The PDK used here is IHP SG13G2 with a modified .lib file: the timing, capacitance and power values were changed, while the .lef, .gds and wire RC files are unchanged. All results below are for the modified .lib, and differ from what the original PDK gives.

`src/rtl/fetch_pc.sv`:
```
// Fetch-stage program counter: next-PC selection, F/D PC pipeline register,
// delay-slot tracking and a one-cycle redirect bubble after exceptions/eret.
module fetch_pc (
  input  logic        clk,
  input  logic        reset,
  input  logic        stall,
  input  logic        cmp,
  input  logic        branch,
  input  logic        jump_imm,
  input  logic        jump_reg,
  input  logic [15:0] imm16,
  input  logic [25:0] index26,
  input  logic [31:0] rs_data,
  input  logic        exc_req,
  input  logic        eret,
  input  logic [31:0] epc,
  output logic [31:0] pc_f,
  output logic [31:0] pc_d,
  output logic [31:0] pc8_d,
  output logic        bd_f,
  output logic        adel_f,
  output logic        flush_f
);

  localparam logic [31:0] RESET_PC = 32'h0000_3000;
  localparam logic [31:0] EXC_PC   = 32'h0000_4180;
  localparam logic [31:0] TEXT_LO  = 32'h0000_3000;
  localparam logic [31:0] TEXT_HI  = 32'h0000_4FFC;

  typedef enum logic {
    RUN   = 1'b0,
    REDIR = 1'b1
  } state_t;

  state_t      state, state_next;
  logic [31:0] pc_f_next, pc_d_next;
  logic        bd_next;
  logic [31:0] pc_d_plus4, seq_pc, btarget, jtarget;
  logic        redirect;

  assign pc_d_plus4 = pc_d + 32'd4;
  assign seq_pc     = pc_f + 32'd4;
  assign btarget    = pc_d_plus4 + {{14{imm16[15]}}, imm16, 2'b00};
  assign jtarget    = {pc_d_plus4[31:28], index26, 2'b00};
  assign redirect   = exc_req | eret;

  always_ff @(posedge clk) begin
    if (reset) begin
      state <= RUN;
      pc_f  <= RESET_PC;
      pc_d  <= 32'h0;
      bd_f  <= 1'b0;
    end else begin
      state <= state_next;
      pc_f  <= pc_f_next;
      pc_d  <= pc_d_next;
      bd_f  <= bd_next;
    end
  end

  // Redirects beat stall; in REDIR the fetched word is a bubble, so control
  // inputs from D are ignored and the bubble never counts as a delay slot.
  always_comb begin
    state_next = RUN;
    pc_f_next  = pc_f;
    pc_d_next  = pc_d;
    bd_next    = bd_f;
    if (redirect) begin
      state_next = REDIR;
      pc_f_next  = exc_req ? EXC_PC : epc;
      bd_next    = 1'b0;
    end else if (stall) begin
      state_next = RUN;
    end else if (state == REDIR) begin
      pc_f_next = seq_pc;
      pc_d_next = pc_f;
      bd_next   = 1'b0;
    end else begin
      pc_d_next = pc_f;
      bd_next   = branch | jump_imm | jump_reg;
      if (jump_reg)             pc_f_next = rs_data;
      else if (jump_imm)        pc_f_next = jtarget;
      else if (branch && cmp)   pc_f_next = btarget;
      else                      pc_f_next = seq_pc;
    end
  end

  assign flush_f = (state == REDIR);
  assign pc8_d   = pc_d + 32'd8;
  assign adel_f  = (state == RUN) &&
                   ((pc_f[1:0] != 2'b00) || (pc_f < TEXT_LO) || (pc_f > TEXT_HI));

endmodule

```
`config.mk`:
```
export PLATFORM = ihp-sg13g2
export DESIGN_NAME = fetch_pc
export DESIGN_NICKNAME = d
export VERILOG_FILES = /design/src/rtl/fetch_pc.sv
export SDC_FILE = /design/constraint.sdc
export NUM_CORES = 1
export LEC_CHECK = 0
export BUFFER_PORTS_ARGS = -buffer_cell sg13g2_buf_2
export CAP_MARGIN = 40
export CORE_ASPECT_RATIO = 0.9
export CORE_MARGIN = 24
export CORE_UTILIZATION = 50
export CTS_BUF_LIST = sg13g2_buf_4 sg13g2_buf_8
export DETAILED_ROUTE_END_ITERATION = 7
export GPL_ROUTABILITY_DRIVEN = 0
export LIB_FILES = /design/modified/sg13g2_stdcell_typ_1p20V_25C.lib
export PLACE_DENSITY = 0.79
export SYNTH_ARGS = -nofsm -noshare
export SYNTH_HDL_FRONTEND = slang
export SYNTH_SLANG_ARGS = --single-unit
```
`constraint.sdc`:
```
create_clock -name clk -period 1.15 [get_ports clk]
set_input_delay 0.23 -clock clk [delete_from_list [all_inputs] [get_ports clk]]
set_output_delay 0.23 -clock clk [all_outputs]
set_load 0.01 [all_outputs]
```
`ihp-sg13g2_excerpts/config.mk`:
```
# Excerpt of ihp-sg13g2/config.mk
# The design's config.mk overrides what is set with ?=.
export DONT_USE_CELLS += \
sg13g2_lgcp_1 \
sg13g2_sighold \
sg13g2_slgcp_1 \
sg13g2_dfrbp_2
export IO_PLACER_V ?= Metal2
export IO_PLACER_H ?= Metal3
export MIN_ROUTING_LAYER    ?= Metal2
export MAX_ROUTING_LAYER    ?= Metal5
```
`ihp-sg13g2_excerpts/tech.lef`:
```
# Excerpt of ihp-sg13g2/lef/sg13g2_tech.lef
LAYER Metal1
  TYPE ROUTING ;
  DIRECTION HORIZONTAL ;
  PITCH 0.42 ;
  WIDTH 0.16 ;
END Metal1
LAYER Metal2
  TYPE ROUTING ;
  DIRECTION VERTICAL ;
  PITCH 0.48 ;
  WIDTH 0.20 ;
END Metal2
LAYER Metal3
  TYPE ROUTING ;
  DIRECTION HORIZONTAL ;
  PITCH 0.42 ;
  WIDTH 0.20 ;
END Metal3
LAYER Metal4
  TYPE ROUTING ;
  DIRECTION VERTICAL ;
  PITCH 0.48 ;
  WIDTH 0.20 ;
END Metal4
LAYER Metal5
  TYPE ROUTING ;
  DIRECTION HORIZONTAL ;
  PITCH 0.42 ;
  WIDTH 0.20 ;
END Metal5
# Excerpt of ihp-sg13g2/lef/sg13g2_stdcell.lef
SITE CoreSite
  CLASS CORE ;
  SIZE 0.48 BY 3.78 ;
END CoreSite
```
`ihp-sg13g2_excerpts/setRC.tcl`:
```
# Excerpt of ihp-sg13g2/setRC.tcl
# kohm/um and pF/um, for estimates until the routed wires are extracted.
set_layer_rc -layer Metal2 -resistance 2.53519E-03 -capacitance 1.69121E-04
set_layer_rc -layer Metal3 -resistance 1.54329E-03 -capacitance 1.82832E-04
set_layer_rc -layer Metal4 -resistance 6.31424E-04 -capacitance 1.66454E-04
set_layer_rc -layer Metal5 -resistance 6.84051E-04 -capacitance 8.57431E-05
set_wire_rc -signal -resistance 2.07259E-03 -capacitance 1.73072E-04
set_wire_rc -clock -resistance 2.48603E-03 -capacitance 1.44812E-04
```
`ihp-sg13g2_excerpts/modified/cells.lib`:
```
/* modified .lib (not the original values) */
/* Excerpt of the modified library that the flow read. Cells: for some kinds of gate, the type with
   the most total area after synthesis of the first run. It also covers part of the worst setup path
   after synthesis of the first run. Some of that path's arcs have their delay table, with only the
   index points near the path's slews and loads. Of an arc's conditions, only those that set its
   delay on the path are kept. Further tables are examples, with their first few index points only.
   Other cells, attributes and tables are omitted. */
/* /design/modified/sg13g2_stdcell_typ_1p20V_25C.lib (modified) */
library (sg13g2_stdcell_typ_1p20V_25C) {
  delay_model : table_lookup;
  capacitive_load_unit (1,pf);
  leakage_power_unit : "1pW";
  time_unit : "1ns";
  voltage_unit : "1V";
  nom_voltage : 1.2;
  power_lut_template (POWER_7x7ds1) {
    variable_1 : input_transition_time;
    variable_2 : total_output_net_capacitance;
  }
  lu_table_template (TIMING_DELAY_7x7ds1) {
    variable_1 : input_net_transition;
    variable_2 : total_output_net_capacitance;
  }
  power_lut_template (passive_POWER_7x1ds1) {
    variable_1 : input_transition_time;
  }
  cell (sg13g2_a21oi_1) {
    area : 9.072;
    cell_leakage_power : 212.927;
    pin (Y) {
      direction : "output";
      function : "!((A1*A2)+B1)";
      timing () {
        related_pin : "A2";
        timing_sense : negative_unate;
        timing_type : combinational;
        cell_fall (TIMING_DELAY_7x7ds1) {
          index_1 ("0.0186, 0.0966");
          index_2 ("0.001, 0.0234, 0.039");
          values ( \
            "0.0227377, 0.0718864, 0.105172", \
            "0.0377131, 0.0913032, 0.124864" \
          );
        }
      }
    }
    pin (A1) {
      direction : "input";
      capacitance : 0.00310434;
    }
    pin (A2) {
      direction : "input";
      capacitance : 0.00314097;
    }
    pin (B1) {
      direction : "input";
      capacitance : 0.00296464;
    }
  }
  cell (sg13g2_and2_1) {
    area : 9.072;
    cell_leakage_power : 238.065;
    pin (X) {
      direction : "output";
      function : "(A*B)";
      timing () {
        related_pin : "B";
        timing_sense : positive_unate;
        timing_type : combinational;
        cell_rise (TIMING_DELAY_7x7ds1) {
          index_1 ("0.0186, 0.0966, 0.174");
          index_2 ("0.001, 0.0234");
          values ( \
            "0.0354322, 0.0698535", \
            "0.050891, 0.085707", \
            "0.06143, 0.096845" \
          );
        }
      }
    }
    pin (A) {
      direction : "input";
      capacitance : 0.00216118;
    }
    pin (B) {
      direction : "input";
      capacitance : 0.0021557;
    }
  }
  cell (sg13g2_buf_1) {
    area : 7.2576;
    cell_leakage_power : 118.039;
    pin (X) {
      direction : "output";
      function : "A";
    }
    pin (A) {
      direction : "input";
      capacitance : 0.00219549;
    }
  }
  cell (sg13g2_buf_8) {
    area : 23.5872;
    pin (X) {
      direction : "output";
      function : "A";
      timing () {
        related_pin : "A";
        timing_sense : positive_unate;
        timing_type : combinational;
        cell_rise (TIMING_DELAY_7x7ds1) {
          index_1 ("0.0186, 0.0966");
          index_2 ("0.001, 0.1872");
          values ( \
            "0.0290526, 0.0669297", \
            "0.0487128, 0.0872014" \
          );
        }
      }
    }
    pin (A) {
      direction : "input";
      capacitance : 0.00830881;
    }
  }
  cell (sg13g2_dfrbpq_1) {
    area : 48.9888;
    cell_leakage_power : 847.457;
    pin (Q) {
      direction : "output";
      function : "IQ";
      timing () {
        related_pin : "CLK";
        timing_sense : non_unate;
        timing_type : rising_edge;
        cell_rise (TIMING_DELAY_7x7ds1) {
          index_1 ("0.0186, 0.0966, 0.174");
          index_2 ("0.001, 0.0234");
          values ( \
            "0.123486, 0.175029", \
            "0.153168, 0.205165", \
            "0.173446, 0.225348" \
          );
        }
      }
    }
    pin (CLK) {
      direction : "input";
      capacitance : 0.00321283;
      internal_power () {
        rise_power (passive_POWER_7x1ds1) {
          index_1 ("0.0186, 0.0966");
          values ( \
            "0.00784323, 0.00756895" \
          );
        }
      }
    }
    pin (D) {
      direction : "input";
      capacitance : 0.00164676;
    }
    pin (RESET_B) {
      direction : "input";
      capacitance : 0.00590053;
    }
    ff (IQ,IQN) {
      clear : "RESET_B'";
      clocked_on : "CLK";
      next_state : "D";
    }
  }
  cell (sg13g2_inv_1) {
    area : 5.4432;
    cell_leakage_power : 68.6735;
    pin (Y) {
      direction : "output";
      function : "!(A)";
      timing () {
        related_pin : "A";
        timing_sense : negative_unate;
        timing_type : combinational;
        cell_rise (TIMING_DELAY_7x7ds1) {
          index_1 ("0.0186, 0.0966, 0.174");
          index_2 ("0.001, 0.0234, 0.039");
          values ( \
            "0.0123388, 0.0509381, 0.0768822", \
            "0.0239, 0.0764274, 0.103405", \
            "0.0296756, 0.096618, 0.126742" \
          );
        }
      }
    }
    pin (A) {
      direction : "input";
      capacitance : 0.00260938;
    }
  }
  cell (sg13g2_mux2_1) {
    area : 18.144;
    cell_leakage_power : 278.363;
    pin (X) {
      direction : "output";
      function : "(!S*A0)+(S*A1)";
      timing () {
        related_pin : "S";
        timing_sense : negative_unate;
        timing_type : combinational;
        when : "(A0 * !A1)";
        cell_fall (TIMING_DELAY_7x7ds1) {
          index_1 ("0.0966, 0.174");
          index_2 ("0.001, 0.0234, 0.039");
          values ( \
            "0.135874, 0.188018, 0.216654", \
            "0.15268, 0.204731, 0.233485" \
          );
        }
      }
    }
    pin (A0) {
      direction : "input";
      capacitance : 0.00325324;
    }
    pin (A1) {
      direction : "input";
      capacitance : 0.00337499;
    }
    pin (S) {
      direction : "input";
      capacitance : 0.00590886;
    }
  }
  cell (sg13g2_nand2_1) {
    area : 7.2576;
    cell_leakage_power : 84.4954;
    pin (Y) {
      direction : "output";
      function : "!(A*B)";
      internal_power () {
        related_pin : "B";
        rise_power (POWER_7x7ds1) {
          index_1 ("0.0186, 0.0966, 0.174");
          index_2 ("0.001, 0.0234");
          values ( \
            "0.00117007, 0.00125857", \
            "0.00107857, 0.00117692", \
            "0.00114835, 0.00113993" \
          );
        }
      }
    }
    pin (A) {
      direction : "input";
      capacitance : 0.00323224;
    }
    pin (B) {
      direction : "input";
      capacitance : 0.00333549;
    }
  }
  cell (sg13g2_nand3_1) {
    area : 9.072;
    pin (Y) {
      direction : "output";
      function : "!(A*B*C)";
      timing () {
        related_pin : "C";
        timing_sense : negative_unate;
        timing_type : combinational;
        cell_fall (TIMING_DELAY_7x7ds1) {
          index_1 ("0.174, 0.3294");
          index_2 ("0.001, 0.0234");
          values ( \
            "0.0499445, 0.125091", \
            "0.0616245, 0.147714" \
          );
        }
      }
    }
    pin (A) {
      direction : "input";
      capacitance : 0.00322534;
    }
    pin (B) {
      direction : "input";
      capacitance : 0.00337063;
    }
    pin (C) {
      direction : "input";
      capacitance : 0.00333667;
    }
  }
  cell (sg13g2_nor2_1) {
    area : 7.2576;
    cell_leakage_power : 141.799;
    pin (Y) {
      direction : "output";
      function : "!(A+B)";
    }
    pin (A) {
      direction : "input";
      capacitance : 0.00383126;
    }
    pin (B) {
      direction : "input";
      capacitance : 0.00367802;
    }
  }
  cell (sg13g2_nor3_2) {
    area : 16.3296;
    pin (Y) {
      direction : "output";
      function : "!(A+B+C)";
      timing () {
        related_pin : "B";
        timing_sense : negative_unate;
        timing_type : combinational;
        cell_rise (TIMING_DELAY_7x7ds1) {
          index_1 ("0.0186, 0.0966");
          index_2 ("0.001, 0.0468");
          values ( \
            "0.0381715, 0.158943", \
            "0.0526537, 0.176108" \
          );
        }
      }
    }
    pin (A) {
      direction : "input";
      capacitance : 0.00725721;
    }
    pin (B) {
      direction : "input";
      capacitance : 0.00724727;
    }
    pin (C) {
      direction : "input";
      capacitance : 0.00702053;
    }
  }
  cell (sg13g2_o21ai_1) {
    area : 9.072;
    cell_leakage_power : 219.087;
    pin (Y) {
      direction : "output";
      function : "!((A1+A2)*B1)";
      timing () {
        related_pin : "A1";
        timing_sense : negative_unate;
        timing_type : combinational;
        cell_rise (TIMING_DELAY_7x7ds1) {
          index_1 ("0.0186, 0.0966, 0.174");
          index_2 ("0.001, 0.0234, 0.039");
          values ( \
            "0.0360944, 0.120759, 0.178731", \
            "0.0514881, 0.138257, 0.196383", \
            "0.0614974, 0.153233, 0.211571" \
          );
        }
      }
    }
    pin (A1) {
      direction : "input";
      capacitance : 0.00323669;
    }
    pin (A2) {
      direction : "input";
      capacitance : 0.00320698;
    }
    pin (B1) {
      direction : "input";
      capacitance : 0.00308124;
    }
  }
  cell (sg13g2_or4_1) {
    area : 14.5152;
    cell_leakage_power : 242.013;
    pin (X) {
      direction : "output";
      function : "(A+B+C+D)";
      timing () {
        related_pin : "A";
        timing_sense : positive_unate;
        timing_type : combinational;
        cell_rise (TIMING_DELAY_7x7ds1) {
          index_1 ("0.0186, 0.0966");
          index_2 ("0.001, 0.0234");
          values ( \
            "0.036477, 0.0740831", \
            "0.0597402, 0.0972637" \
          );
        }
      }
    }
    pin (A) {
      direction : "input";
      capacitance : 0.00302778;
    }
    pin (B) {
      direction : "input";
      capacitance : 0.00292167;
    }
    pin (C) {
      direction : "input";
      capacitance : 0.00288334;
    }
    pin (D) {
      direction : "input";
      capacitance : 0.00278728;
    }
  }
  cell (sg13g2_tiehi) {
    area : 7.2576;
    cell_leakage_power : 114.39;
    pin (L_HI) {
      direction : "output";
      function : "1";
    }
  }
  cell (sg13g2_xnor2_1) {
    area : 14.5152;
    cell_leakage_power : 249.302;
    pin (Y) {
      direction : "output";
      function : "!(A^B)";
      internal_power () {
        related_pin : "B";
        rise_power (POWER_7x7ds1) {
          index_1 ("0.0186, 0.0966");
          index_2 ("0.001, 0.0234, 0.039");
          values ( \
            "0.00684101, 0.00681258, 0.00665737", \
            "0.00655102, 0.0066866, 0.00665366" \
          );
        }
      }
    }
    pin (A) {
      direction : "input";
      capacitance : 0.00483474;
    }
    pin (B) {
      direction : "input";
      capacitance : 0.00437595;
    }
  }
  cell (sg13g2_xor2_1) {
    area : 14.5152;
    pin (X) {
      direction : "output";
      function : "(A^B)";
      timing () {
        related_pin : "B";
        timing_sense : non_unate;
        timing_type : combinational;
        cell_rise (TIMING_DELAY_7x7ds1) {
          index_1 ("0.0186, 0.0966, 0.174");
          index_2 ("0.001, 0.0234");
          values ( \
            "0.0272075, 0.0988832", \
            "0.0414224, 0.116261", \
            "0.0495536, 0.130919" \
          );
        }
      }
    }
    pin (A) {
      direction : "input";
      capacitance : 0.00494093;
    }
    pin (B) {
      direction : "input";
      capacitance : 0.00441662;
    }
  }
}
```
(results with the modified .lib)
Word level (Yosys, flattened, before mapping)
Cells that the tools add are included.
{"block": "word_totals", "reg_bits": 66, "inputBits": 115, "wordCells": 33}
{"block": "classes", "n_addsub": 4, "order_cmp": 2, "eq_ne": 1, "mux": 9, "n_bitwise": 6, "reduce_logical": 7}
{"op": "two-way mux 32 bit", "n": 7}
{"op": "adder 32 x 3 -> 32 bit, second input constant", "n": 2}
{"op": "adder 32 bit", "n": 1}
{"op": "adder 32 x 4 -> 32 bit, second input constant", "n": 1}
{"op": "> comparator 32 x 15 -> 1 bit, second input constant", "n": 1}
{"op": "< comparator 32 x 14 -> 1 bit, second input constant", "n": 1}
{"op": "inverter 1 bit", "n": 3}
{"op": "bitwise OR 1 bit", "n": 3}
{"op": "logical AND 1 bit", "n": 2}
{"op": "logical OR 1 bit", "n": 2}
{"op": "two-way mux 1 bit", "n": 2}
{"op": "inequality test 2 x 1 -> 1 bit, second input constant", "n": 1}
{"op": "AND reduction 2 bit", "n": 1}
{"op": "nonzero test 2 bit", "n": 1}
{"op": "OR reduction 2 bit", "n": 1}

Depth between registers and ports, before layout
Gate-level depths: netlist of the first run.
{"block": "logic_depth", "ltp_word": 8, "mapped_depth": 18, "ltp_nobuf": 12}

Least setup slack after synthesis of the first run
Ideal clock, no wire load.
{"block": "synth_timing", "path_type": "reg2reg", "startpoint": "register pc_d[6]", "endpoint": "register pc_f[30]", "setup_time_ns": 0.092, "arrival_time_ns": 1.213, "required_ns": 1.058, "setup_slack_ns": -0.155, "path_stages_with_launch": 15, "n_path_buf": 2, "synth_period_minus_slack_ns": 1.305, "path_cell_list": "dfrbpq_1 -> buf_8 -> nand4_1 -> buf_4 -> nor4_2 -> nand3_1 -> xor2_1 -> and2_1 -> nor2_1 -> nand3_1 -> a21oi_1 -> nor3_2 -> mux2_1 -> mux2_1 -> a21oi_1"}
{"block": "synth_between", "elab_chain_cells": 8}
{"element": "from (decl)", "line": "18", "rtl": "output logic [31:0] pc_d,"}
{"element": "from (signal assigned)", "line": "56", "rtl": "pc_d <= pc_d_next;"}
{"element": "adder 32 x 3 -> 32 bit (*)", "line": "41", "rtl": "assign pc_d_plus4 = pc_d + 32'd4;"}
{"element": "adder 32 bit", "line": "43", "rtl": "assign btarget = pc_d_plus4 + {{14{imm16[15]}}, imm16, 2'b00};"}
{"element": "two-way mux 32 bit", "line": "83", "rtl": "else if (branch && cmp) pc_f_next = btarget;"}
{"element": "two-way mux 32 bit (*)", "line": "82", "rtl": "else if (jump_imm) pc_f_next = jtarget;"}
{"element": "two-way mux 32 bit (*)", "line": "81", "rtl": "if (jump_reg) pc_f_next = rs_data;"}
{"element": "two-way mux 32 bit (*)", "line": "74", "rtl": "end else if (state == REDIR) begin"}
{"element": "two-way mux 32 bit (*)", "line": "72", "rtl": "end else if (stall) begin"}
{"element": "two-way mux 32 bit (*)", "line": "68", "rtl": "if (redirect) begin"}
{"element": "to (signal assigned)", "line": "55", "rtl": "pc_f <= pc_f_next;"}
{"element": "to (decl)", "line": "17", "rtl": "output logic [31:0] pc_f,"}
Mark *: on every way between the ends. The rest lies on a longest branch, timed or not. The select of a mux whose other input is x is not followed.
A chain may end at the register's enable or synchronous reset.

Worst setup path after layout of the first run
{"block": "layout_timing", "startpoint": "register pc_d[4]", "endpoint": "register pc_f[28]"}
Same word-level chain as after synthesis.

Use of the excerpt's cells after synthesis of the first run
{"lib_cell": "dfrbpq_1", "n": 66, "total_area_um2": 3233.3}
{"lib_cell": "xnor2_1", "n": 80, "total_area_um2": 1161.2}
{"lib_cell": "nand2_1", "n": 143, "total_area_um2": 1037.8}
{"lib_cell": "a21oi_1", "n": 114, "total_area_um2": 1034.2}
{"lib_cell": "buf_1", "n": 121, "total_area_um2": 878.2}
{"lib_cell": "o21ai_1", "n": 95, "total_area_um2": 861.8}
{"lib_cell": "nor2_1", "n": 93, "total_area_um2": 675.0}
{"lib_cell": "nand3_1", "n": 54, "total_area_um2": 489.9}
{"lib_cell": "xor2_1", "n": 32, "total_area_um2": 464.5}
{"lib_cell": "inv_1", "n": 53, "total_area_um2": 288.5}
{"lib_cell": "and2_1", "n": 24, "total_area_um2": 217.7}
{"lib_cell": "mux2_1", "n": 12, "total_area_um2": 217.7}
{"lib_cell": "or4_1", "n": 8, "total_area_um2": 116.1}
{"lib_cell": "nor3_2", "n": 6, "total_area_um2": 98.0}
{"lib_cell": "buf_8", "n": 2, "total_area_um2": 47.2}
{"lib_cell": "tiehi", "n": 1, "total_area_um2": 7.3}
{"lib_cell": "types not in the excerpt (18)", "n": 267, "total_area_um2": 3015.9}
{"lib_cell": "total", "n": 1171, "total_area_um2": 13844.2}

Cell delays on the worst setup path before layout of the first run
Ideal clock, no wire load.
{"block": "synth_launch", "path_type": "reg2reg", "launch_clk_at_ns": 0.0000}
{"lib_cell": "dfrbpq_1", "pins": "CLK -> Q", "edges": "rise -> rise", "input_transition_ns": 0.0000, "fanout": 2, "output_load_pF": 0.0184, "arc_delay_ns": 0.1565}
{"lib_cell": "buf_8", "pins": "A -> X", "edges": "rise -> rise", "input_transition_ns": 0.0665, "fanout": 5, "output_load_pF": 0.0136, "arc_delay_ns": 0.0437}
{"lib_cell": "nand4_1", "pins": "D -> Y", "edges": "rise -> fall", "input_transition_ns": 0.0118, "fanout": 3, "output_load_pF": 0.0179, "arc_delay_ns": 0.1075}
{"lib_cell": "buf_4", "pins": "A -> X", "edges": "fall -> fall", "input_transition_ns": 0.1142, "fanout": 10, "output_load_pF": 0.0395, "arc_delay_ns": 0.0690}
{"lib_cell": "nor4_2", "pins": "B -> Y", "edges": "fall -> rise", "input_transition_ns": 0.0245, "fanout": 7, "output_load_pF": 0.0320, "arc_delay_ns": 0.1739}
{"lib_cell": "nand3_1", "pins": "C -> Y", "edges": "rise -> fall", "input_transition_ns": 0.1925, "fanout": 1, "output_load_pF": 0.0044, "arc_delay_ns": 0.0628}
{"lib_cell": "xor2_1", "pins": "B -> X", "edges": "fall -> rise", "input_transition_ns": 0.0372, "fanout": 4, "output_load_pF": 0.0149, "arc_delay_ns": 0.0756}
{"lib_cell": "and2_1", "pins": "B -> X", "edges": "rise -> rise", "input_transition_ns": 0.0818, "fanout": 3, "output_load_pF": 0.0113, "arc_delay_ns": 0.0640}
{"lib_cell": "nor2_1", "pins": "A -> Y", "edges": "rise -> fall", "input_transition_ns": 0.0298, "fanout": 3, "output_load_pF": 0.0096, "arc_delay_ns": 0.0295}
{"lib_cell": "nand3_1", "pins": "B -> Y", "edges": "fall -> rise", "input_transition_ns": 0.0266, "fanout": 1, "output_load_pF": 0.0032, "arc_delay_ns": 0.0194}
{"lib_cell": "a21oi_1", "pins": "A2 -> Y", "edges": "rise -> fall", "input_transition_ns": 0.0175, "fanout": 1, "output_load_pF": 0.0072, "arc_delay_ns": 0.0362}
{"lib_cell": "nor3_2", "pins": "B -> Y", "edges": "fall -> rise", "input_transition_ns": 0.0319, "fanout": 4, "output_load_pF": 0.0228, "arc_delay_ns": 0.0982}
{"lib_cell": "mux2_1", "pins": "S -> X", "edges": "rise -> fall", "input_transition_ns": 0.1047, "fanout": 1, "output_load_pF": 0.0058, "arc_delay_ns": 0.1489}
{"lib_cell": "mux2_1", "pins": "S -> X", "edges": "fall -> rise", "input_transition_ns": 0.0344, "fanout": 1, "output_load_pF": 0.0032, "arc_delay_ns": 0.1020}
{"lib_cell": "a21oi_1", "pins": "A2 -> Y", "edges": "rise -> fall", "input_transition_ns": 0.0257, "fanout": 1, "output_load_pF": 0.0017, "arc_delay_ns": 0.0256}
{"block": "synth_capture", "arrival_time_ns": 1.2126, "required_ns": 1.0578, "setup_slack_ns": -0.1548}

(results with the modified .lib)
==> implementation parameters, run 1 <==
Parameter                              Value

Finish
  Share of layout cells above drive strength 1 ... 21.6%
  Most common cell after layout, fill and taps aside ... sg13g2_buf_1
  Number of nets at the end of the flow ... 1805
  Number of diodes ... 0
  Most used cells in the layout excluding fill and tap cells ... 284 x sg13g2_buf_1, 269 x sg13g2_buf_2, 139 x sg13g2_nand2_1
  Core occupancy in the finished layout ... 69.5%
  Synth-to-Final Area Change ... 36.4%

Yosys
  Distinct cell type count after synthesis ... 34
  Count of yosys warnings during synthesis ... 1
  Post-synthesis sequential element count ... 66
  Cell area after technology mapping ... 13800 um2
  Gate Count Post-Synth ... 1171
  Top cells by area, synth ... sg13g2_dfrbpq_1 23%, sg13g2_xnor2_1 8.4%, sg13g2_nand2_1 7.5%
  Synth area leader ... sg13g2_dfrbpq_1
  Sequential cell area fraction in the yosys report ... 23.4%
  Mean Syn Cell Area ... 11.8 um2
  Portion of synthesized cell area occupied by the leading cell type ... 23.4%

Min path
  Min-Delay Path Depth ... 2
  Start point of the worst min-delay path ... bd_f
  Worst min-delay path category ... reg2reg
  Worst min-delay path endpoint ... bd_f

Worst setup path
  Data arrival, critical path ... 1.31 ns
  Endpoint kind of the worst setup timing path ... flop
  Destination of the worst register-to-register timing path ... pc_f[28]
  Critical Path Most Common Cell ... sg13g2_buf_2
  Largest fanout on the critical path ... 5
  Cell breakdown of the critical path ... buf_1 > and4_1 > nand4_1 > buf_4 > o21ai_1 > buf_2 > and2_1 > nand4_1 > a22oi_1 > buf_2 > nand3_1 > a21oi_2 > nor3_2 > buf_2 > mux2_1 > mux2_1 > a21oi_1
  Slowest stage cell on the critical path ... sg13g2_dfrbpq_2
  Classification of the worst setup path ... reg2reg
  Slowest Stage Delay on Critical Path ... 0.16 ns
  CP Data Required Time ... 1.17 ns
  FF-to-FF setup slack ... -0.14 ns
  Critical path launch point type ... flop
  Reg2reg start ... pc_d[4]
  R2R cell count ... 17

STA
  Slew HR ... 90.0%
  Fmax achieved ... 775 MHz
  Minimum clock period after layout ... 1.29 ns
  Post-route worst hold slack ... 0.216 ns
  Pins over their fanout limit ... 1
  Portion of the clock cycle consumed by the worst path in the final layout ... 112%
  Setup repair after global routing missed its margin ... yes
  Smallest setup slack after layout ... -0.140 ns
  Clock Skews ... 0.00316 ns
  Fin. Hold Viols ... 0
  Max-slew violations ... 0
  Final-layout setup total negative slack ... -1.69 ns
  Final Setup Violations ... 24
  Slew at the pin closest to its max-slew limit ... 0.251 ns

Power and ir drop
  Highest ir drop seen on vdd ... 15.1 mV
  Leakage ... 1060 nW
  Power density over the cells ... 307 nW/um2

Die
  FP Rows ... 41
  TAP cells ... 0
  Total Die Area ... 46000 um2
  Boundary Pins ... 214
  Effective utilization at floorplan ... 51.0%
  Die span in x ... 223 um
  Chip Height ... 206 um
  Core outline area ... 27200 um2

Clock network
  Maximum count of clock buffers along a single path ... 2
  Count of hold buffers inserted by post-cts repair ... 0
  Clock buffers created by TritonCTS ... 17
  Clock Pin Slew Worst Setup and Hold Paths ... 0.02 ns
  H-tree depth ... 4
  CTS tree ... built
  Master cell of the clock root buffer ... sg13g2_buf_8
  Clock network latency to the later pin of the worst-skew pair ... 0.11 ns
  Number of sinks driven by the clock tree ... 66

Drt
  Via Count ... 10800
  Antenna violation net count after detailed routing ... 0
  Total routed wirelength ... 48.8 mm
  TritonRoute pass-1 iters ... 5
  Metal3 wire length ... 22.1 mm
  Via/cell ratio ... 6.35
  Sum of routed wire segments on Metal2 ... 21.5 mm
  Number of DRC markers after the initial detailed-route iteration ... 981
  Wire length on Metal4 ... 4.74 mm
  DRC ... 0
  Wire length per cell after detailed routing ... 28.6 um

Placed design
  Placed wire-length estimate ... 39.7 mm
  Port Buf Inserts ... 213

Global routing
  Pin count of the biggest net entering global routing ... 17
  Vias in the first global route ... 10100
  Number of antenna violations at the first check in global routing ... 0
  Wire length of the first global-routing pass ... 71.6 mm
  Overflow left after global routing ... 0
  Global router's overall resource usage ... 13.5%

Outcome
  Failing checks ... fanout limit, setup timing
  Run status ... finished, violations left

Run
  Max-Cap Viols ... 0
[through the flow]
step	total power, mW	cells	cell area [um2]	setup slack [ns]
2_1_floorplan	3.00	1236	14400	-0.0790
3_3_place_gp	3.52	1628	17700	-0.0954
3_5_place_dp	3.55	1628	17700	-0.133
4_1_cts	5.74	1678	18600	-0.104
5_1_grt	6.04	1702	18900	-0.220
6_report	5.80	1702	18900	-0.140
[logic make-up (layout without fill, tap and decap cells)]
kind of cell / Yosys count / after routing / share of synthesized area (%)
AOI/OAI and AO/OA: 296 / 296 / 21.6
xor gates and xnor gates: 112 / 112 / 11.7
buffers and inverters: 186 / 652 / 9.51
DFF: 66 / 66 / 23.4
muxes: 12 / 12 / 1.57
other: 1 / 66 / 0.0524
and+or+nand+nor: 498 / 498 / 32.1
[worst max-delay path by stage]
stage               slack [ns]  endpoint  startpoint  cells after the start
detailed placement       -0.13  pc_f[31]    imm16[2]                     16
finish                   -0.14  pc_f[28]     pc_d[4]                     17
floorplan                -0.08  pc_f[28]     pc_d[3]                     14
global route             -0.22  pc_f[31]     pc_d[4]                     19
global placement          -0.1  pc_f[31]    imm16[2]                     16
CTS                      -0.10  pc_f[31]     pc_d[3]                     15
[flip-flops by register name, indices dropped and copies added, names as in the netlist]
signal   flops
bd_f         1
flush_f      1
pc_d        32
pc_f        32
[layout make-up]
cell class	instances	area, um2
multi-input cells	918	9480
fillers	1447	8270
repair buffers	567	4770
flip-flops and latches	66	3250
clock buffers	31	604
tie cells	66	479
inverters	54	299
[worst max-delay path: cells and delay by family (launching register included)]
family | cells | cell delay [ns]
compound gates | 4 | 0.19
buf+inv | 5 | 0.22
simple gates | 6 | 0.38
flops | 1 | 0.16
mux | 2 | 0.24
[routing by layer]
metal   track usage (%)  share of wire, %  up-vias
Metal3             22.2                45      781
Metal2             31.7                44     4892
Metal5            0.104              0.74        -
Metal4             1.34               9.7       38
Metal1                -                 -     5102
[what timing repair did]
item                                    CTS  global route
endpoints found under the setup margin   31            39
cloned                                    0             0
resized for setup                        29            27
hold endpoints to repair                  0             0
pin swaps                                41            52
setup buffers                            21            27
[Yosys cell counts]
library cell	number
sg13g2_nand2_1	143
sg13g2_buf_1	121
sg13g2_a21oi_1	114
sg13g2_o21ai_1	95
sg13g2_nor2_1	93
sg13g2_xnor2_1	80
sg13g2_dfrbpq_1	66
sg13g2_nand3_1	54
sg13g2_inv_1	53
sg13g2_a22oi_1	39
sg13g2_nor3_1	39
sg13g2_a221oi_1	37
sg13g2_nand4_1	32
sg13g2_xor2_1	32
sg13g2_and2_1	24
sg13g2_nand2b_1	22
sg13g2_nor4_1	20
sg13g2_and3_1	15
sg13g2_nand3b_1	13
sg13g2_mux2_1	12
sg13g2_a21o_1	11
sg13g2_and4_1	8
sg13g2_nor2b_1	8
sg13g2_or4_1	8
sg13g2_buf_2	7
sg13g2_nor3_2	6
sg13g2_or2_1	6
sg13g2_or3_1	4
sg13g2_buf_4	2
sg13g2_buf_8	2
sg13g2_nor2_2	2
sg13g2_inv_4	1
sg13g2_nor4_2	1
sg13g2_tiehi	1
[power breakdown]
part           total [mW]  switching [mW]  internal, mW
sequential           2.36          0.0668          2.29
clock                2.18           0.808          1.37
combinational        1.26           0.822         0.439
total                5.80            1.70          4.10
Note: power is estimated with default switching activity, not from simulation.
==> run 2, diff against run 1 <==
--- a/config.mk
+++ b/config.mk
@@ -5,6 +5,7 @@
 export SDC_FILE = /design/constraint.sdc
 export NUM_CORES = 1
 export LEC_CHECK = 0
+export ABC_AREA = 1
 export BUFFER_PORTS_ARGS = -buffer_cell sg13g2_buf_2
 export CAP_MARGIN = 40
 export CORE_ASPECT_RATIO = 0.9
@@ -14,7 +15,7 @@
 export DETAILED_ROUTE_END_ITERATION = 7
 export GPL_ROUTABILITY_DRIVEN = 0
 export LIB_FILES = /design/modified/sg13g2_stdcell_typ_1p20V_25C.lib
-export PLACE_DENSITY = 0.79
+export PLACE_DENSITY = 0.81
 export SYNTH_ARGS = -nofsm -noshare
 export SYNTH_HDL_FRONTEND = slang
 export SYNTH_SLANG_ARGS = --single-unit
==> constraint.sdc (replaced) <==
create_clock -name clk -period 1.15 [get_ports clk]
set_input_delay 0.23 -clock clk [delete_from_list [all_inputs] [get_ports clk]]
set_output_delay 0.23 -clock clk [all_outputs]
set_load 0.05 [all_outputs]
(results with the modified .lib)
==> implementation parameters, run 2 <==
Parameter                              Value

Outcome
  Run status ... finished, violations left
  Failing checks ... fanout limit, setup timing

Yosys
  Portion of synthesized cell area occupied by the leading cell type ... 26.4% (+3.1 points)
  Post-synthesis sequential element count ... 66 (unchanged)
  Most used standard cell by instance count after synthesis ... sg13g2_inv_1
  Most used DFF post-synth ... sg13g2_dfrbpq_1
  Distinct cell type count after synthesis ... 34 (unchanged)
  Cell area after technology mapping ... 12200 um2 (-12%)
  Synth area leader ... sg13g2_dfrbpq_1
  Top cells by area, synth ... sg13g2_dfrbpq_1 26%, sg13g2_xnor2_1 9.7%, sg13g2_a21oi_1 8.5%
  Gate Count Post-Synth ... 1060 (-9.5%)
  Sequential cell area fraction in the yosys report ... 26.4% (+3.1 points)
  Count of yosys warnings during synthesis ... 1 (unchanged)
  Mean Syn Cell Area ... 11.5 um2 (-2.5%)
  Most instantiated cells after synthesis ... 147 x sg13g2_inv_1, 139 x sg13g2_nand2_1, 114 x sg13g2_a21oi_1, 102 x sg13g2_o21ai_1, 82 x sg13g2_xnor2_1

Drt
  Via Count ... 9980 (-7.7%)
  TritonRoute pass-1 iters ... 5 (unchanged)
  DRC ... 0 (unchanged)
  Via/cell ratio ... 5.83 (-8.2%)
  Total routed wirelength ... 45.9 mm (-5.9%)
  Number of DRC markers after the initial detailed-route iteration ... 997 (+1.6%)
  Wire length per cell after detailed routing ... 26.8 um (-6.5%)
  Antenna violation net count after detailed routing ... 0 (unchanged)

Power and ir drop
  Highest ir drop seen on vdd ... 19.7 mV (+30%)
  Power, Total ... 6.51 mW (+12%)
  Leakage ... 762 nW (-28%)
  Power density over the cells ... 357 nW/um2 (+16%)

Worst setup path
  Slowest Stage Delay on Critical Path ... 0.15 ns (about the same)
  Setup crit end ... pc_f[31]
  Endpoint kind of the worst setup timing path ... flop
  FF-to-FF setup slack ... -0.36 ns (-0.22 ns)
  Reg2reg start ... pc_f[2]
  Largest fanout on the critical path ... 2 (-3)
  Beginning of the critical path ... pc_f[2]
  Critical path launch point type ... flop
  R2R cell count ... 34 (+17)
  Data arrival, critical path ... 1.53 ns (+0.22 ns)
  Slowest stage cell on the critical path ... sg13g2_dfrbpq_2
  CP Data Required Time ... 1.17 ns (about the same)
  Destination of the worst register-to-register timing path ... pc_f[31]
  Classification of the worst setup path ... reg2reg

Global routing
  Number of antenna violations at the first check in global routing ... 0 (unchanged)
  Pin count of the biggest net entering global routing ... 17 (unchanged)
  Global router's overall resource usage ... 13.9% (+0.34 points)
  Overflow left after global routing ... 0 (unchanged)
  Vias in the first global route ... 9389 (-7.5%)
  GR Util Metal2 ... 33.2% (+1.5 points)
  Wire length of the first global-routing pass ... 66.0 mm (-7.8%)
  Metal3 demand-to-capacity share in global routing ... 21.9% (-0.25 points)
  Global Route Metal4 Usage ... 1.64% (+0.30 points)
  Grt peak-use layer ... Metal2

Die
  Total Die Area ... 41800 um2 (-9.1%)
  Boundary Pins ... 214 (unchanged)
  FP Rows ... 38 (-7.3%)
  Chip Height ... 196 um (-4.6%)
  Core outline area ... 23600 um2 (-13%)
  Die span in x ... 213 um (-4.7%)
  Effective utilization at floorplan ... 51.7% (+0.70 points)
  TAP cells ... 0 (unchanged)

STA
  Fmax achieved ... 661 MHz (-15%)
  Post-route worst hold slack ... 0.216 ns (+0.000215 ns)
  Pins over their fanout limit ... 1 (unchanged)
  Setup repair after global routing missed its margin ... yes
  Max-slew violations ... 0 (unchanged)
  Slew at the pin closest to its max-slew limit ... 0.277 ns (+0.0264 ns)
  Portion of the clock cycle consumed by the worst path in the final layout ... 131% (+19 points)
  Final Setup Violations ... 19 (-21%)
  Slew HR ... 89.0% (-1.1 points)
  Clock Skews ... 0.00392 ns (+0.000763 ns)
  Final-layout setup total negative slack ... -4.14 ns (-2.45 ns)
  Minimum clock period after layout ... 1.51 ns (+0.222 ns)
  Smallest setup slack after layout ... -0.362 ns (-0.222 ns)
  Fin. Hold Viols ... 0 (unchanged)

Finish
  Largest registers ... pc_d x32, pc_f x32
  # fillers ... 1074 (-26%)
  Synth-to-Final Area Change ... 49.1%
  Most common cell after layout, fill and taps aside ... sg13g2_buf_1
  Multi-input gate area in the final layout ... 7870 um2 (-17%)
  Share of layout cells above drive strength 1 ... 24.8% (+3.3 points)
  Number of nets at the end of the flow ... 1814 (+0.50%)
  Most used cells in the layout excluding fill and tap cells ... 344 x sg13g2_buf_1, 249 x sg13g2_buf_2, 141 x sg13g2_inv_1
  Area occupied by registers ... 3250 um2 (+0.11%)
  Number of diodes ... 0 (unchanged)

Placed design
  Placed wire-length estimate ... 35.8 mm (-9.8%)
  Port Buf Inserts ... 213 (unchanged)

Run
  Max-Cap Viols ... 0 (unchanged)

Clock network
  Master cell of the clock root buffer ... sg13g2_buf_8
  Clock network latency to the later pin of the worst-skew pair ... 0.11 ns (about the same)
  Maximum count of clock buffers along a single path ... 2 (unchanged)
  Clock Pin Slew Worst Setup and Hold Paths ... 0.01 ns (about the same)
  Clock buffers created by TritonCTS ... 17 (unchanged)
  Count of hold buffers inserted by post-cts repair ... 0 (unchanged)
  CTS tree ... built
  H-tree depth ... 4 (unchanged)
  Number of sinks driven by the clock tree ... 66 (unchanged)

Min path
  Worst min-delay path category ... in2reg
run 2: changes by cell type in the layout (fill, tap and decap cells not counted), sizes merged, moves of 14 or more:
cell	before	now
and3	15	1
nand2	143	175
nor2	95	75
a21o	11	26
nand4	32	15
inv	54	153
nor3	45	18
xor2	32	8
and2	24	3
buf	598	646
nand2b	22	37
a22oi	39	9
run 2: how the worst min path moves through the flow:
stage,from,end,slack (ns),depth (start not counted)
after global routing,reset,pc_f[2],0.21,2
after global placement,bd_f,bd_f,0.22,2
final,reset,pc_f[2],0.22,2
after floorplan,pc_f[4],pc_d[4],0.27,2
after detailed placement,bd_f,bd_f,0.22,2
after CTS,reset,pc_f[2],0.20,2
run 2: final cells by class:
| class | count | area share (%) |
|---|---|---|
| sequential | 66 | 17.8 |
| multi-input combinational | 781 | 43.2 |
| timing repair buffer | 615 | 28.3 |
| inverter | 152 | 4.72 |
| tie | 66 | 2.63 |
| clock inverter | 1 | 0.0299 |
| clock buffer | 31 | 3.32 |
run 2: logic make-up after synthesis:
logic type	share of synthesized area [%]
compound gates	23.3
mux	0.148
simple gates	28.7
other cells	0.0594
xor+xnor	10.7
buf+inv	10.6
flops	26.4
run 2: where the power goes:
group / switching (mW) / total (mW) / internal (mW)
Combinational: 1.31 / 1.91 / 0.594
Sequential: 0.0769 / 2.41 / 2.33
Clock: 0.826 / 2.20 / 1.37
run 2: timing repair:
action                                  in CTS  in global routing
setup buffers                               78                 69
pin swaps                                   28                 60
gates resized for setup                     35                 70
endpoints found under the setup margin      21                 35
run 2: per-layer routing:
layer	vias up	routed length (um)
Metal1	4779	-
Metal2	4417	20800
Metal3	738	19700
Metal4	46	4960
Metal5	-	331
run 2: through the flow:
stage,util [%],instances,setup WS [ns],instance area [um2]
after floorplan,-,1125,-0.352,12700
after global placement,70.5,1606,-0.167,16700
after detailed placement,70.5,1606,-0.212,16700
after CTS,75.9,1713,-0.210,18000
after global routing,77.1,1712,-0.467,18200
final,77.1,1712,-0.362,18200
run 2: critical path, delay by kind of cell, from the launching register on:
family,cells,cell delay (ns)
AND/OR/NAND/NOR,27,1.03
flip-flops,1,0.15
buffers and inverters,4,0.12
XOR/XNOR,1,0.06
AO/OA/AOI/OAI,2,0.05
==> run 3, diff against run 2 <==
--- a/config.mk
+++ b/config.mk
@@ -16,6 +16,7 @@
 export GPL_ROUTABILITY_DRIVEN = 0
 export LIB_FILES = /design/modified/sg13g2_stdcell_typ_1p20V_25C.lib
 export PLACE_DENSITY = 0.81
+export REMOVE_ABC_BUFFERS = 1
 export SYNTH_ARGS = -nofsm -noshare
 export SYNTH_HDL_FRONTEND = slang
 export SYNTH_SLANG_ARGS = --single-unit
(results with the modified .lib)
==> implementation parameters, run 3 (same netlist as run 2, synthesis figures left out) <==
Parameter                              Value

Clock network
  Clock buffers created by TritonCTS ... 17 (unchanged)
  CTS tree ... built
  Count of hold buffers inserted by post-cts repair ... 0 (unchanged)
  Number of sinks driven by the clock tree ... 66 (unchanged)
  Clock network latency to the later pin of the worst-skew pair ... 0.11 ns (about the same)
  Master cell of the clock root buffer ... sg13g2_buf_8
  H-tree depth ... 4 (unchanged)
  Clock Pin Slew Worst Setup and Hold Paths ... 0.01 ns (about the same)
  Maximum count of clock buffers along a single path ... 2 (unchanged)

STA
  Pins over their fanout limit ... 1 (unchanged)
  Post-route worst hold slack ... 0.221 ns (+0.00531 ns)
  Max-slew violations ... 0 (unchanged)
  Clock Skews ... 0.00260 ns (-0.00133 ns)
  Fin. Hold Viols ... 0 (unchanged)
  Minimum clock period after layout ... 1.61 ns (+0.0980 ns)
  Fmax achieved ... 621 MHz (-6.1%)
  Final Setup Violations ... 29 (+10)
  Setup repair after global routing missed its margin ... yes
  Smallest setup slack after layout ... -0.460 ns (-0.0980 ns)
  Slew HR ... 92.1% (+3.2 points)
  Portion of the clock cycle consumed by the worst path in the final layout ... 140% (+8.5 points)
  Slew at the pin closest to its max-slew limit ... 0.197 ns (-0.0801 ns)

Global routing
  Pin count of the biggest net entering global routing ... 17 (unchanged)
  Global router's overall resource usage ... 16.6% (+2.8 points)
  Wire length of the first global-routing pass ... 78.8 mm (+20%)
  Overflow left after global routing ... 0 (unchanged)
  Vias in the first global route ... 11000 (+17%)
  Number of antenna violations at the first check in global routing ... 0 (unchanged)

Finish
  Area occupied by registers ... 3240 um2 (-0.39%)
  Core occupancy in the finished layout ... 79.8% (+2.7 points)
  Share of layout cells above drive strength 1 ... 22.1% (-2.7 points)
  Multi-input gate area in the final layout ... 7860 um2 (-0.12%)
  Number of nets at the end of the flow ... 1919 (+5.8%)
  # fillers ... 927 (-14%)
  Synth-to-Final Area Change ... 54.3%
  Largest registers ... pc_d x32, pc_f x32
  Most used cells in the layout excluding fill and tap cells ... 463 x sg13g2_buf_1, 239 x sg13g2_buf_2, 142 x sg13g2_inv_1
  Most common cell after layout, fill and taps aside ... sg13g2_buf_1
  Design area ... 18900 um2 (+3.5%)
  Number of diodes ... 0 (unchanged)

Worst setup path
  CP Data Required Time ... 1.17 ns (about the same)
  Gate family responsible for the most delay along the worst path ... simple AND/OR/NAND/NOR gates
  Largest fanout on the critical path ... 2 (unchanged)
  Critical path launch point type ... flop
  Endpoint kind of the worst setup timing path ... flop
  Classification of the worst setup path ... reg2reg
  Buffering stage count on the worst path with inverters included ... 12 (+8)
  Data arrival, critical path ... 1.63 ns (+0.10 ns)
  Slowest stage cell on the critical path ... sg13g2_dfrbpq_2
  Slowest Stage Delay on Critical Path ... 0.14 ns (about the same)

Placed design
  Placed inst area ... 16500 um2 (-0.96%)
  Placed wire-length estimate ... 34.5 mm (-3.5%)
  Port Buf Inserts ... 213 (unchanged)
  Placement-stage worst setup slack ... -0.255 ns (-0.0438 ns)

Outcome
  Run status ... finished, violations left
  Failing checks ... fanout limit, setup timing

Drt
  DRC ... 0 (unchanged)
  Via Count ... 11300 (+14%)
  Via/cell ratio ... 6.24 (+7.1%)
  Total routed wirelength ... 53.4 mm (+16%)
  Number of DRC markers after the initial detailed-route iteration ... 1464 (+47%)
  TritonRoute pass-1 iters ... 5 (unchanged)
  Antenna violation net count after detailed routing ... 0 (unchanged)
  Wire length per cell after detailed routing ... 29.4 um (+9.7%)

Min path
  Worst min-delay path category ... in2reg

Power and ir drop
  Power density over the cells ... 352 nW/um2 (-1.4%)
  Highest ir drop seen on vdd ... 15.2 mV (-23%)
  Leakage ... 723 nW (-5.0%)

Die
  Core outline area ... 23600 um2 (unchanged)
  Total Die Area ... 41800 um2 (unchanged)
  TAP cells ... 0 (unchanged)
  FP Rows ... 38 (unchanged)
  Die span in x ... 213 um (unchanged)
  Chip Height ... 196 um (unchanged)
  Boundary Pins ... 214 (unchanged)
  Effective utilization at floorplan ... 51.7% (unchanged)

Run
  Max-Cap Viols ... 0 (unchanged)
-- run 3: worst paths after layout --
path | startpoint | cells after the start | to | slack, ns
setup / recovery | pc_f[4] | 35 | pc_f[22] | -0.46
hold / removal | epc[2] | 3 | pc_f[2] | 0.22
setup reg to reg | pc_f[4] | 35 | pc_f[22] | -0.46
hold reg to reg | pc_f[0] | 2 | pc_d[0] | 0.24
-- run 3: layout make-up --
cell class                      count  area share [%]
Sequential cell                    66            17.2
Inverter                          152            4.52
Tie cell                           66            2.54
Timing Repair Buffer              720            30.9
Clock buffer                       31            3.20
Multi-Input combinational cell    781            41.7
-- run 3: worst reg2reg max path, delay by kind of cell (launching register included) --
| family | cells | stage delay (ns) |
|---|---|---|
| AOI/OAI and AO/OA | 2 | 0.12 |
| xor gates and xnor gates | 1 | 0.07 |
| buffers and inverters | 12 | 0.38 |
| DFF | 1 | 0.14 |
| and+or+nand+nor | 20 | 0.79 |
-- run 3: metrics by stage --
step | setup TNS (ns) | cells | power (mW)
2_1_floorplan | -23.72 | 1065 | 3.38
3_3_place_gp | -1.76 | 1589 | 4.09
3_5_place_dp | -2.90 | 1589 | 4.14
4_1_cts | -4.96 | 1855 | 6.39
5_1_grt | -10.50 | 1816 | 6.84
6_report | -8.30 | 1816 | 6.65
-- run 3: timing repair --
| item | 4_1_cts | 5_1_grt |
|---|---|---|
| gates resized for setup | 52 | 38 |
| endpoints found under the setup margin | 23 | 35 |
| cloned | 0 | 0 |
| setup buffers | 255 | 31 |
| pin swaps | 42 | 41 |
-- run 3: metal layers --
layer   global-route usage [%]  wire, um  up-vias
Metal5                   0.117       782        -
Metal4                    5.01      9380      121
Metal2                    39.0     21800     5007
Metal1                       -         -     4979
Metal3                    24.4     21500     1231
-- run 3: where the power goes --
part           internal [mW]  switching, mW
clock network           1.37          0.865
registers               2.33         0.0845
logic                  0.590           1.41
